[config.mk]
export PLATFORM = asap7
export DESIGN_NAME = read_accounter
export DESIGN_NICKNAME = d
export VERILOG_FILES = /design/src/rtl/read_accounter.sv
export SDC_FILE = /design/constraint.sdc
export NUM_CORES = 1
export LEC_CHECK = 0
export BUFFER_PORTS_ARGS = -buffer_cell BUFx4_ASAP7_75t_R
export CORE_UTILIZATION = 65
export CORNER = WC
export CTS_CLUSTER_SIZE = 24
export DETAILED_ROUTE_END_ITERATION = 10
export GPL_ROUTABILITY_DRIVEN = 1
export PLACE_DENSITY = 0.94
export SETUP_SLACK_MARGIN = 30.0
export SLEW_MARGIN = 0
export SYNTH_ARGS = -nofsm -noshare
export SYNTH_HDL_FRONTEND = slang
export SYNTH_SLANG_ARGS = --single-unit
[constraint.sdc]
# times in ps, capacitances in fF
create_clock -name aclk -period 1390 [get_ports aclk]
set_input_delay 208.5 -clock aclk [delete_from_list [all_inputs] [get_ports aclk]]
set_output_delay 208.5 -clock aclk [all_outputs]
set_load 10 [all_outputs]
[src/rtl/read_accounter.sv]
// read_accounter: per-address record of which write bank holds the newest
// data, plus a registered read-request stage that attaches the bank selector
// (rdselect) each read agent needs at the read switch. Also flags write
// collisions (two write agents hitting the same address on one cycle).
//
// Optional feature: define ACCOUNTER_BYPASS_EN for write-first forwarding,
// where a read hitting an address written on the same cycle returns the
// highest writing agent instead of the pre-write table value.
//
// After srst the table is cleared by a sweep of 2**ADDR_WIDTH cycles; ready
// rises once the sweep is done and writes/reads are honoured from then on.
module read_accounter #(
  parameter int ADDR_WIDTH   = 8,
  parameter int NB_WRAGENT   = 2,
  parameter int NB_RDAGENT   = 2,
  parameter int SELECT_WIDTH = (NB_WRAGENT < 2) ? 1 : $clog2(NB_WRAGENT)
) (
  input  logic                             aclk,
  input  logic                             srst,
  output logic                             ready,
  input  logic [NB_WRAGENT-1:0]            wren,
  input  logic [NB_WRAGENT*ADDR_WIDTH-1:0] wraddr,
  input  logic [NB_RDAGENT-1:0]            rden,
  input  logic [NB_RDAGENT*ADDR_WIDTH-1:0] rdaddr,
  output logic [NB_RDAGENT-1:0]            m_rden,
  output logic [NB_RDAGENT*ADDR_WIDTH-1:0] m_rdaddr,
  output logic [NB_RDAGENT*SELECT_WIDTH-1:0] rdselect,
  output logic                             wr_collision,
  output logic                             collision_sticky
);

  localparam int                  DEPTH    = 2**ADDR_WIDTH;
  // cnt carries one extra bit so the terminal value never aliases to zero.
  localparam logic [ADDR_WIDTH:0] CNT_LAST = (ADDR_WIDTH+1)'(DEPTH - 1);
  localparam logic [ADDR_WIDTH:0] CNT_ONE  = (ADDR_WIDTH+1)'(1);

  typedef enum logic {
    ST_INIT,
    ST_RUN
  } state_e;

  state_e                            state_q, state_d;
  logic [ADDR_WIDTH:0]               cnt_q, cnt_d;
  logic                              ready_q, ready_d;
  logic [NB_RDAGENT-1:0]             m_rden_q, m_rden_d;
  logic [NB_RDAGENT*ADDR_WIDTH-1:0]  m_rdaddr_q, m_rdaddr_d;
  logic [NB_RDAGENT*SELECT_WIDTH-1:0] rdselect_q, rdselect_d;
  logic                              wr_collision_q, wr_collision_d;
  logic                              collision_sticky_q, collision_sticky_d;
  logic                              collide;

  // NOTE: the table is deliberately not reset here; the INIT sweep clears it
  // one entry per cycle, which keeps it mappable onto plain RAM.
  logic [SELECT_WIDTH-1:0]           table_mem [DEPTH];

  // Sweep sequencing: count through every entry, then enter RUN with ready.
  always_comb begin
    // NOTE: every combinational output gets a default first so no path
    // leaves it unassigned and no latch is inferred.
    state_d = state_q;
    cnt_d   = cnt_q;
    ready_d = ready_q;
    if (state_q == ST_INIT) begin
      cnt_d = cnt_q + CNT_ONE;
      if (cnt_q == CNT_LAST) begin
        state_d = ST_RUN;
        ready_d = 1'b1;
      end
    end
  end

  // Collision detection: any pair of enabled write agents on one address.
  always_comb begin
    collide = 1'b0;
    if (state_q == ST_RUN) begin
      for (int i = 0; i < NB_WRAGENT; i++) begin
        for (int k = i + 1; k < NB_WRAGENT; k++) begin
          if (wren[i] && wren[k] &&
              (wraddr[ADDR_WIDTH*i +: ADDR_WIDTH] == wraddr[ADDR_WIDTH*k +: ADDR_WIDTH])) begin
            collide = 1'b1;
          end
        end
      end
    end
    wr_collision_d     = collide;
    collision_sticky_d = collision_sticky_q | collide;
  end

  // Read stage: register requests and look up the owning bank per agent.
  always_comb begin
    m_rden_d   = (state_q == ST_RUN) ? rden : '0;
    m_rdaddr_d = rdaddr;
    rdselect_d = '0;
    for (int j = 0; j < NB_RDAGENT; j++) begin
      rdselect_d[SELECT_WIDTH*j +: SELECT_WIDTH] =
        table_mem[rdaddr[ADDR_WIDTH*j +: ADDR_WIDTH]];
`ifdef ACCOUNTER_BYPASS_EN
      // Write-first: ascending scan so the highest matching agent wins.
      if ((state_q == ST_RUN) && rden[j]) begin
        for (int i = 0; i < NB_WRAGENT; i++) begin
          if (wren[i] &&
              (wraddr[ADDR_WIDTH*i +: ADDR_WIDTH] == rdaddr[ADDR_WIDTH*j +: ADDR_WIDTH])) begin
            rdselect_d[SELECT_WIDTH*j +: SELECT_WIDTH] = SELECT_WIDTH'(i);
          end
        end
      end
`endif
    end
  end

  // Table update: clear during the sweep, record the writing bank in RUN.
  always_ff @(posedge aclk) begin
    if (!srst) begin
      if (state_q == ST_INIT) begin
        table_mem[cnt_q[ADDR_WIDTH-1:0]] <= '0;
      end else begin
        // Ascending order: the last assignment (highest agent) takes effect.
        for (int i = 0; i < NB_WRAGENT; i++) begin
          if (wren[i]) begin
            table_mem[wraddr[ADDR_WIDTH*i +: ADDR_WIDTH]] <= SELECT_WIDTH'(i);
          end
        end
      end
    end
  end

  // Control and output registers with synchronous reset.
  always_ff @(posedge aclk) begin
    // NOTE: sequential state uses non-blocking assignments so every flop
    // samples the pre-edge values regardless of statement order.
    if (srst) begin
      state_q            <= ST_INIT;
      cnt_q              <= '0;
      ready_q            <= 1'b0;
      m_rden_q           <= '0;
      m_rdaddr_q         <= '0;
      rdselect_q         <= '0;
      wr_collision_q     <= 1'b0;
      collision_sticky_q <= 1'b0;
    end else begin
      state_q            <= state_d;
      cnt_q              <= cnt_d;
      ready_q            <= ready_d;
      m_rden_q           <= m_rden_d;
      m_rdaddr_q         <= m_rdaddr_d;
      rdselect_q         <= rdselect_d;
      wr_collision_q     <= wr_collision_d;
      collision_sticky_q <= collision_sticky_d;
    end
  end

  assign ready            = ready_q;
  assign m_rden           = m_rden_q;
  assign m_rdaddr         = m_rdaddr_q;
  assign rdselect         = rdselect_q;
  assign wr_collision     = wr_collision_q;
  assign collision_sticky = collision_sticky_q;

endmodule
Word level (Yosys, flattened, before mapping) --
Memory sizes are Yosys's and may differ from the RTL's. A register that Yosys moved wholly into a read port is not among the register bits. Cells that the tools add are included.
Operators by class: add/sub/neg operators 1, shift operators 0, $lt $le $gt $ge 0, div/mod/pow operators 0, multiplexer cells 18, multipliers 0, reduce and logical (&&, ||, !) cells 5, bitwise operators 2, equality and inequality tests 2
Operator list (count):
- $mux W1 | 17
- $add A9 B1 Y9 const B | 1
- $eq A9 B8 Y1 const B | 1
- $eq A8 B8 Y1 | 1
- $mux W8 | 1
- $logic_and A1 B1 Y1 | 2
- $reduce_and A2 Y1 | 1
- $reduce_or A2 Y1 | 1
- $not A1 Y1 | 1
- $or A1 B1 Y1 | 1
- $reduce_or A1 Y1 | 1
Word-level totals: bits of input ports 38, output and inout bits 23, memories kept 1, memory bits (writable) 256, register bits 31, bits in latches 0, ROM bits 0
Memory list:
- table_mem | words 256, width 1, rd ports 2, clocked after memory_dff 2, write ports 2, line 54 | logic [SELECT_WIDTH-1:0] table_mem [DEPTH];

Longest topological paths before layout --
Gate-level depths: netlist of run 1.
word-level depth 6, gate-level depth with buffers 12, mapped depth without buffers 8

Worst setup path before layout of run 1 --
No wires, ideal clock.
path kind input port to flip-flop, from input port rdaddr[1], to register rdselect_q[0], in the netlist rdselect[0], read port of table_mem, slack 739.4 ps, stages 10, data arrival time 642.3 ps, data required time 1381.8 ps, path buffers 3, setup time 8.2 ps, cells stage by stage BUFx6f BUFx4f OA211x2 OA21x2 OA33x2 OA211x2 OR3x1 OA211x2 AO32x1 BUFx3
RTL lines:
- start: declaration | line 24 | input logic [NB_RDAGENT*ADDR_WIDTH-1:0] rdaddr,
- end: declaration | line 47 | logic [NB_RDAGENT*SELECT_WIDTH-1:0] rdselect_q, rdselect_d;

==> run_results.csv, run 1 <==
group,metric,value,unit
routing,m4WireLength,1450,um
power,powerDensity,1650,nW/um^2
setup_path,cp.required,1530,ps
global_route,grt_max_degree,78,
job,cap_violations,0,
clock_tree,cts_tree,"done",
power,p_clk_share,38.8,%
power,swShare,24.8,%
sta,finalMaxSlewViolations,0,
clock_tree,cts_sinks,289,
worst_hold_path,hold_depth,1,
routing,route.detailed.drc,0,
sta,rsz0062_at_grt,"no",
global_route,grt_overflow,0,
power,power.internal,317,uW
setup_path,reg2reg_depth,8,
layout,n_antenna_cell,0,
layout,final_nets,2056,
clock_tree,hold_buffers,0,
yosys,synth_seq_area_share,33.6,%
placed_design,hpwlAfterDp,4350,um
sta,skew,13.4,ps
routing,ant_nets,0,
clock_tree,htree_levels,2,
clock_tree,root_buffer,"BUFx4",
routing,via_per_inst,9.39,
clock_tree,clk_latency,149,ps
global_route,grt_pass1_wl,10100,um
sta,fmax,1390,MHz
floorplanning,die-height,21.6,um
layout,area_delta_synth_final,2.99,%
global_route,grt_pass1_vias,17700,
routing,dr.pass1.iters,4,
power,power_frac_seq,47.0,%
routing,drt_iter0_drc,762,
yosys,syn_area,251,um^2
power,leakagePower,3030,nW
sta,setup_viol_count_final,0,
sta,tightestPinTransition,290,ps
sta,finalHoldViolations,0,
clock_tree,cts_resized,0,
yosys,synth_cell_type_count,36,
layout,n_fill_cell,1797,
sta,fin_crit,722,ps
setup_path,crit_fanout,70,
floorplanning,core_area,381,um^2
placed_design,port_buffers,60,
clock_tree,postCtsSetupRepairBufs,0,
sta,min_period_over_period,51.9,%
routing,m3WireLength,3250,um
layout,drive_gt1_share,27.8,%
yosys,syn_avg_cell_area,0.121,um^2
sta,slew_headroom,9.33,%
floorplanning,floorplan.rows,72,
clock_tree,clock_path_buffers,3,
floorplanning,ios,61,
worst_hold_path,hp-class,"reg -> reg",
yosys,ys_warn_count,1,
yosys,syn-num-nets,2109,
yosys,ys_ff_latch,289,
floorplanning,die_w,21.6,um
routing,drt_wl_total,6880,um
setup_path,critPathCaptureType,"register",
global_route,grt_usage,17.5,%
setup_path,arrival,861,ps
floorplanning,dieArea,468,um^2
floorplanning,initial_core_util,65.8,%
routing,vias,20500,
setup_path,worstSetupPathType,"in -> reg",
placed_design,place_congestion,0.632,
clock_tree,path_clk_slew,21,ps
sta,tns,0,ps
run_status,status,"complete, no violations",
power,power.switching,106,uW
power,p_comb_share,14.2,%
yosys,synthCells,2071,
layout,fin_util,67.8,%
clock_tree,numCtsBuffers,37,
routing,wl_m2,1830,um
power,vdd_drop_max,0.711,mV
routing,routedWlPerCell,3.15,um
setup_path,cp-start-kind,"primary input",
cells in the mapped netlist:
library cell    n  area share, %
AND2x2         80            2.8
AND3x1         34            1.2
AND4x1          5           0.20
AO21x1        353             12
AO221x1        11           0.64
AO22x1          1          0.052
AO32x1          5           0.23
AO33x2          2           0.12
AOI211x1        6           0.42
AOI21x1         4           0.19
BUFx12f         3           0.31
BUFx2         157            4.6
BUFx3          21           0.73
BUFx4f          4           0.19
BUFx6f          1          0.058
DFFHQNx1      289             34
INVx1         167            2.9
INVx2           2          0.047
INVx4           1          0.035
NAND2x1       238            8.3
NOR2x1         49            1.7
NOR2x2          1          0.058
OA211x2       201            9.3
OA21x2         65            2.6
OA221x2         4           0.37
OA222x2         4           0.28
OA22x2          1          0.058
OA33x2         13           0.76
OAI21x1       254             12
OAI22x1         9           0.52
OR2x2          24           0.84
OR3x1          20           0.70
OR4x1          28            1.1
OR5x1           1          0.047
XNOR2x2        10           0.64
XOR2x2          3           0.19
power groups by stage:
stage | Sequential (mW) | Clock (mW) | Combinational, mW
2_1_floorplan | 0.206 | 0 | 0.0512
3_3_place_gp | 0.206 | 0 | 0.0583
3_5_place_dp | 0.207 | 0 | 0.0588
4_1_cts | 0.200 | 0.163 | 0.0590
5_1_grt | 0.200 | 0.170 | 0.0614
6_report | 0.200 | 0.165 | 0.0603
logic make-up after synthesis:
family | after synthesis | synth area share, %
compound gates | 933 | 39.8
xor+xnor | 13 | 0.831
buf+inv | 356 | 8.85
flops | 289 | 33.6
simple gates | 480 | 17.0
state kept, by name (all words and copies together), names as in the netlist:
signal	flops
table_mem	256
m_rdaddr	16
cnt_q	9
m_rden	2
rdselect	2
collision_sticky	1
ready	1
state_q	1
wr_collision	1
critical path, cell delays in order:
cell and delay (ps):
BUFx8 48, BUFx2 163, NOR2x1 62, AO21x1 42, AO221x1 50, OA221x2 57, AO21x1 38, OR3x1 47
AND4x1 27, AO22x1 38
area by class of cell:
| class | instances | area [um^2] | area share (%) |
|---|---|---|---|
| multi-input cells | 1426 | 144 | 55.9 |
| flip-flops and latches | 289 | 84.3 | 32.6 |
| clock buffers | 62 | 9.05 | 3.51 |
| repair buffers | 94 | 8.86 | 3.43 |
| inverters | 170 | 7.51 | 2.91 |
| well taps | 144 | 4.20 | 1.63 |
| clock inverters | 1 | 0.0729 | 0.0282 |
cell usage in the layout, fill, tap and decap left out, drive strengths merged:
cell	instances
AND3	34
INV	171
NAND2	238
AO33	2
OAI21	254
OA211	201
OR2	24
AO32	5
XNOR2	10
OR3	20
BUF	156
NOR2	50
AND2	80
AO221	11
AND4	5
OAI22	9
OA33	13
OA21	65
AO22	1
XOR2	3
OR5	1
AOI211	6
OA22	1
DFFHQN	289
OA222	4
OR4	28
AOI21	4
OA221	4
AO21	353
metal layers:
metal / track usage (%) / part of all wire [%] / up-vias
M4: 6.36 / 21 / 369
M2: 38.9 / 27 / 10600
M6: 0 / 0.44 / 0
M1: - / - / 7144
M5: 4.86 / 4.7 / 22
M3: 35.5 / 47 / 2445
M7: 0 / 0 / -
worst paths after layout:
path                                  endpoint      startpoint  slack (ps)
worst max register to register  table_mem[139]         state_q         697
worst min-delay path            table_mem[227]  table_mem[227]          80
worst max-delay path               rdselect[1]       rdaddr[8]         668
worst min register to register  table_mem[227]  table_mem[227]          80
through the flow:
step                power [mW]  cells  worst slack, ps  hold WS, ps  instance area (um^2)
floorplan                0.257   2071              739         74.7                   251
global placement         0.265   2123              554         78.2                   249
detailed placement       0.265   2123              549         78.2                   249
CTS                      0.422   2186              698         79.3                   258
global route             0.431   2186              674         80.6                   258
finish                   0.426   2186              668         79.7                   258
Power figures use the tool's default switching activity.
==> run 2, diff against run 1 <==
--- a/config.mk
+++ b/config.mk
@@ -5,13 +5,14 @@
 export SDC_FILE = /design/constraint.sdc
 export NUM_CORES = 1
 export LEC_CHECK = 0
+export ABC_AREA = 1
 export BUFFER_PORTS_ARGS = -buffer_cell BUFx4_ASAP7_75t_R
-export CORE_UTILIZATION = 65
+export CORE_UTILIZATION = 63
 export CORNER = WC
 export CTS_CLUSTER_SIZE = 24
 export DETAILED_ROUTE_END_ITERATION = 10
 export GPL_ROUTABILITY_DRIVEN = 1
-export PLACE_DENSITY = 0.94
+export PLACE_DENSITY = 0.92
 export SETUP_SLACK_MARGIN = 30.0
 export SLEW_MARGIN = 0
 export SYNTH_ARGS = -nofsm -noshare
==> constraint.sdc (replaced) <==
# times in ps, capacitances in fF
create_clock -name aclk -period 680 [get_ports aclk]
set_input_delay 102 -clock aclk [delete_from_list [all_inputs] [get_ports aclk]]
set_output_delay 102 -clock aclk [all_outputs]
set_load 10 [all_outputs]
==> run 2 against run 1 <==
  * Flip-flop and latch count did not move
  * Final cell count rose by 9.0%
  * Sequential share of layout area fell by 3.4 points
  * Sequential power rose by 100%
  * Critical path depth fell by 2
  * First-iteration DRC count fell by 39%
  * Hold slack got worse by 63 ps
  * Core utilization fell by 1.9 points
  * Critical endpoint is now table_mem[110]
==> run_results.csv, run 2 <==
group,metric,value,unit
run_status,status,"complete, no violations",
layout,drive_gt1_share,12.5,%
clock_tree,clk_latency,149,ps
sta,hold-worst-slack,16.6,ps
clock_tree,clock_path_buffers,3,
setup_path,worstSetupPathType,"reg -> reg",
layout,final_common_cell,"OAI21x1",
routing,m4WireLength,1370,um
clock_tree,cts_tree,"done",
yosys,synth_top_area_cell,"DFFHQNx1",
setup_path,cp-start-kind,"register",
routing,dr.pass1.iters,6,
routing,drt_iter0_drc,462,
sta,fin_ws,99.4,ps
sta,tns,0,ps
layout,fin_cells,2382,
routing,vias,21600,
floorplanning,die-height,23.1,um
routing,via_per_inst,9.05,
job,cap_violations,0,
yosys,syn_area,280,um^2
layout,n_antenna_cell,0,
clock_tree,root_buffer,"BUFx4",
global_route,grt_usage,16.4,%
sta,fin_crit,581,ps
placed_design,hpwlAfterDp,4920,um
yosys,synthCells,2253,
setup_path,crit_fanout,16,
setup_path,reg2reg_slack,99,ps
floorplanning,core_area,438,um^2
yosys,syn_avg_cell_area,0.124,um^2
global_route,grt_overflow,0,
sta,rsz0062_at_grt,"no",
sta,finalHoldViolations,0,
routing,wl_m2,2010,um
yosys,synth_top_flop_cell,"DFFHQNx1",
setup_path,arrival,709,ps
placed_design,post-place-ws,97.3,ps
setup_path,cp.required,809,ps
routing,m3WireLength,3590,um
floorplanning,die_w,23.1,um
worst_hold_path,hp-class,"in -> reg",
global_route,grt_pass1_wl,10900,um
setup_path,critPathCaptureType,"register",
routing,routedWlPerCell,3.08,um
power,power.total,882,uW
global_route,grt_max_degree,64,
clock_tree,cts_sinks,289,
clock_tree,path_clk_slew,23,ps
floorplanning,ios,61,
yosys,synth_cell_type_count,38,
layout,final_nets,2250,
sta,finalMaxSlewViolations,0,
routing,route.detailed.drc,0,
placed_design,port_buffers,60,
floorplanning,floorplan.rows,77,
setup_path,cp_slowest_cell,"DFFHQNx1",
placed_design,place_congestion,0.628,
floorplanning,dieArea,533,um^2
sta,min_period_over_period,85.4,%
yosys,ys_warn_count,1,
routing,drt_wl_total,7330,um
yosys,ys_top_cells_by_count,"566 x OAI21x1, 396 x NOR2x1, 289 x DFFHQNx1, 275 x AO21x1, 145 x INVx1",
power,leakagePower,3190,nW
placed_design,placed_area,280,um^2
sta,fmax,1720,MHz
clock_tree,numCtsBuffers,37,
global_route,grt_pass1_vias,19200,
sta,skew,10.2,ps
yosys,ys_top_cells_by_area,"DFFHQNx1 30%, OAI21x1 24%, NOR2x1 12%",
worst_hold_path,hold_depth,4,
setup_path,cp_slowest_stage_delay,120,ps
layout,area_delta_synth_final,2.92,%
floorplanning,initial_core_util,64.0,%
power,powerDensity,3060,nW/um^2
clock_tree,htree_levels,2,
layout,layout_common_cells,"566 x OAI21x1, 396 x NOR2x1, 289 x DFFHQNx1, 275 x AO21x1, 140 x INVx1",
yosys,async_flop_share,0,%
yosys,ys_ff_latch,289,
yosys,yosys.area.top_type_share,30.1,%
setup_path,reg2reg_depth,8,
yosys,synth_seq_area_share,30.1,%
routing,ant_nets,0,
yosys,yosysMostFrequentCell,"OAI21x1",
placed_design,place_inst,2322,
yosys,syn-num-nets,2291,
clock_tree,postCtsSetupRepairBufs,0,
setup_path,path_cells,"INVx1 -> AO21x1 -> INVx1 -> AND3x2 -> NAND2x1 -> INVx2 -> AO21x1 -> OAI21x1",
sta,setup_viol_count_final,0,
layout,fin_util,65.9,%
layout,largest_reg_flops,256,
sta,tightestPinTransition,297,ps
sta,slew_headroom,7.20,%
layout,final_cell_area,288,um^2
power,vdd_drop_max,1.73,mV
run 2: cell types whose count changed in the layout (fill, tap and decap cells not counted), moves of 50 or more:
| cell | previous run | this run |
|---|---|---|
| OAI21x1 | 254 | 566 |
| NAND2x1 | 238 | 41 |
| AO21x1 | 353 | 275 |
| OA211x2 | 201 | 0 |
| NOR2x1 | 49 | 396 |
| AND2x2 | 80 | 30 |
| AOI21x1 | 4 | 86 |
| AOI211x1 | 6 | 111 |
run 2: critical path, delay by kind of cell (launching register included):
kind            cells  cell delay [ps]
compound gates      3              122
flops               1              120
buf+inv             3              205
simple gates        2              105
run 2: cells by family (layout without fill, tap and decap cells):
| family | after synthesis | in the layout | share of synthesized area (%) |
|---|---|---|---|
| DFF | 289 | 289 | 30.1 |
| AOI/OAI and AO/OA | 1062 | 1062 | 43.6 |
| buffers and inverters | 357 | 332 | 8.48 |
| and+or+nand+nor | 542 | 542 | 17.7 |
| xor gates and xnor gates | 3 | 3 | 0.172 |
run 2: layer usage:
metal,share of wire (%),track usage [%]
M2,27,35.4
M6,0.096,0
M4,19,5.43
M7,0,0
M5,4.6,4.90
M3,49,34.1
run 2: repair_timing:
item | 4_1_cts | 5_1_grt
endpoints found under the hold margin | 5 | 1
hold buffers | 4 | 1
gates resized for setup | 0 | 0
run 2: path summary, 6_finish.rpt:
path / start / end
max reg2reg: state_q / table_mem[110]
max: state_q / table_mem[110]
min reg2reg: table_mem[220] / table_mem[220]
min: rdaddr[6] / rdselect[0]
run 2: cell type report:
cell class | instances | area, um^2
Timing Repair Buffer | 115 | 11.7
Clock buffer | 55 | 8.16
Fill cell | 2017 | 149
Tap cell | 154 | 4.49
Inverter | 162 | 7.57
Multi-Input combinational cell | 1607 | 172
Sequential cell | 289 | 84.3
run 2: where the power goes:
group          switching, mW  internal [mW]
combinational          0.103         0.0532
clock                  0.142          0.174
sequential           0.00437          0.403
total                  0.249          0.630
==> run 3, diff against run 2 <==
--- a/config.mk
+++ b/config.mk
@@ -5,7 +5,6 @@
 export SDC_FILE = /design/constraint.sdc
 export NUM_CORES = 1
 export LEC_CHECK = 0
-export ABC_AREA = 1
 export BUFFER_PORTS_ARGS = -buffer_cell BUFx4_ASAP7_75t_R
 export CORE_UTILIZATION = 63
 export CORNER = WC
==> run 3 against run 2 <==
  * Combinational power is 21% lower
  * Critical path depth is 1 lower
  * Clock skew is 3.0 ps higher
  * Clock-buffer cell count is 8 higher
  * Via count is 3.9% lower
  * Hold slack worse by 9.4 ps
  * Critical path type unchanged
  * Wire length is 2.5% lower
  * Die area is 9.6% lower
  * Largest power group unchanged
  * Power is 0.37% lower
  * Highest routed layer unchanged
  * First-iteration DRC count is 19% higher
  * Core utilization is 1.0 points higher
==> run_results.csv, run 3 (same netlist as run 1, synthesis figures left out) <==
group,metric,value,unit
floorplanning,die_w,22.0,um
layout,n_antenna_cell,0,
setup_path,critPathCaptureType,"register",
sta,tns,0,ps
worst_hold_path,hp-class,"in -> reg",
sta,tightestPinTransition,297,ps
sta,setup_viol_count_final,0,
clock_tree,numCtsBuffers,37,
global_route,grt_pass1_vias,18000,
setup_path,worstSetupPathType,"reg -> reg",
routing,drt_iter0_drc,550,
layout,final_common_cell,"AO21x1",
layout,n_fill_cell,1958,
layout,final_nets,2099,
power,powerDensity,3350,nW/um^2
sta,fin_crit,637,ps
setup_path,crit_fanout,16,
layout,largest_reg_flops,256,
layout,drive_gt1_share,29.4,%
sta,min_period_over_period,93.7,%
floorplanning,initial_core_util,63.9,%
clock_tree,hold_buffers,2,
clock_tree,postCtsSetupRepairBufs,0,
setup_path,cp_slowest_cell,"AND3x1",
global_route,grt_usage,17.4,%
setup_path,path_cells,"NOR2x2 -> NAND2x1 -> OA21x2 -> AND2x2 -> AND3x1 -> AO21x1 -> OAI21x1",
setup_path,cp.required,806,ps
job,cap_violations,0,
routing,dr.pass1.iters,7,
sta,finalMaxSlewViolations,0,
clock_tree,cts_tree,"done",
routing,ant_nets,0,
global_route,grt_overflow,0,
sta,finalHoldViolations,0,
placed_design,place_congestion,0.635,
layout,layout_common_cells,"353 x AO21x1, 289 x DFFHQNx1, 254 x OAI21x1, 238 x NAND2x1, 201 x OA211x2",
clock_tree,clk_latency,148,ps
clock_tree,cts_resized,0,
sta,rsz0062_at_grt,"no",
setup_path,cp-start-kind,"register",
layout,final_cell_area,263,um^2
setup_path,cp_slowest_stage_delay,160,ps
placed_design,post-place-ws,36.0,ps
global_route,grt_max_degree,43,
run_status,status,"complete, no violations",
routing,vias,20700,
floorplanning,ios,61,
clock_tree,cts_sinks,289,
placed_design,placed_area,253,um^2
sta,fin_ws,42.9,ps
floorplanning,dieArea,482,um^2
floorplanning,core_area,393,um^2
clock_tree,root_buffer,"BUFx4",
power,vdd_drop_max,1.70,mV
floorplanning,floorplan.rows,73,
setup_path,arrival,764,ps
clock_tree,clock_path_buffers,3,
floorplanning,die-height,22.0,um
placed_design,hpwlAfterDp,4530,um
routing,via_per_inst,9.27,
layout,area_delta_synth_final,4.75,%
sta,fmax,1570,MHz
clock_tree,htree_levels,2,
routing,drt_wl_total,7150,um
global_route,grt_pass1_wl,10300,um
sta,skew,13.2,ps
placed_design,port_buffers,60,
routing,routedWlPerCell,3.20,um
sta,slew_headroom,7.34,%
clock_tree,path_clk_slew,23,ps
routing,route.detailed.drc,0,
power,leakagePower,3120,nW
==> run 3: cell count changes in the layout (fill, tap and decap cells not counted), sizes merged, moves of 82 or more <==
cell,previous run,this run
NAND2,46,238
NOR2,401,50
OAI21,566,254
AOI211,111,6
OA211,0,201
AOI21,86,4
==> run 3: worst paths after layout <==
check	cells past startpoint	to	from	slack, ps
worst max-delay path	7	table_mem[155]	state_q	43
worst min-delay path	2	m_rdaddr[5]	rdaddr[5]	7
worst max register to register	7	table_mem[155]	state_q	43
worst min register to register	1	table_mem[238]	table_mem[238]	81
==> run 3: per-layer routing <==
| metal | track usage, % | share of wire (%) | vias up | wire, um |
|---|---|---|---|---|
| M1 | - | - | 7232 | - |
| M2 | 38.4 | 26 | 10700 | 1860 |
| M3 | 34.4 | 47 | 2348 | 3330 |
| M4 | 6.97 | 22 | 368 | 1580 |
| M5 | 5.30 | 5.1 | 16 | 362 |
| M6 | 0 | 0.21 | 0 | 15 |
| M7 | 0 | 0 | - | 0 |
==> run 3: metrics by stage <==
stage	cells	utilization, %	hold WS [ps]	power [mW]
after floorplan	2071	-	74.7	0.523
after global placement	2164	64.4	78.8	0.542
after detailed placement	2164	64.4	78.8	0.543
after CTS	2231	66.9	2.84	0.871
after global routing	2233	66.9	0.988	0.891
final	2233	66.9	7.23	0.879
==> run 3: area by class of cell <==
| type | count | area [um^2] | share of cell area [%] |
|---|---|---|---|
| Sequential cell | 289 | 84.3 | 32.1 |
| Timing Repair Buffer | 137 | 12.9 | 4.92 |
| Inverter | 170 | 7.51 | 2.86 |
| Clock buffer | 63 | 9.27 | 3.53 |
| Multi-Input combinational cell | 1426 | 144 | 54.9 |
| Tap cell | 146 | 4.26 | 1.62 |
| Clock inverter | 2 | 0.146 | 0.0555 |
==> run 3: power breakdown <==
group / internal, mW / total, mW / switching [mW] / leakage [nW]
clock network: 0.197 / 0.345 / 0.148 / 170
logic: 0.0558 / 0.125 / 0.0676 / 2010
registers: 0.404 / 0.408 / 0.00360 / 941
==> run 3: worst max-delay path: cells and delay by family, from the launching register on <==
kind | cells | cell delay (ps)
AND/OR/NAND/NOR | 4 | 340
AO/OA/AOI/OAI | 3 | 143
flip-flops | 1 | 122
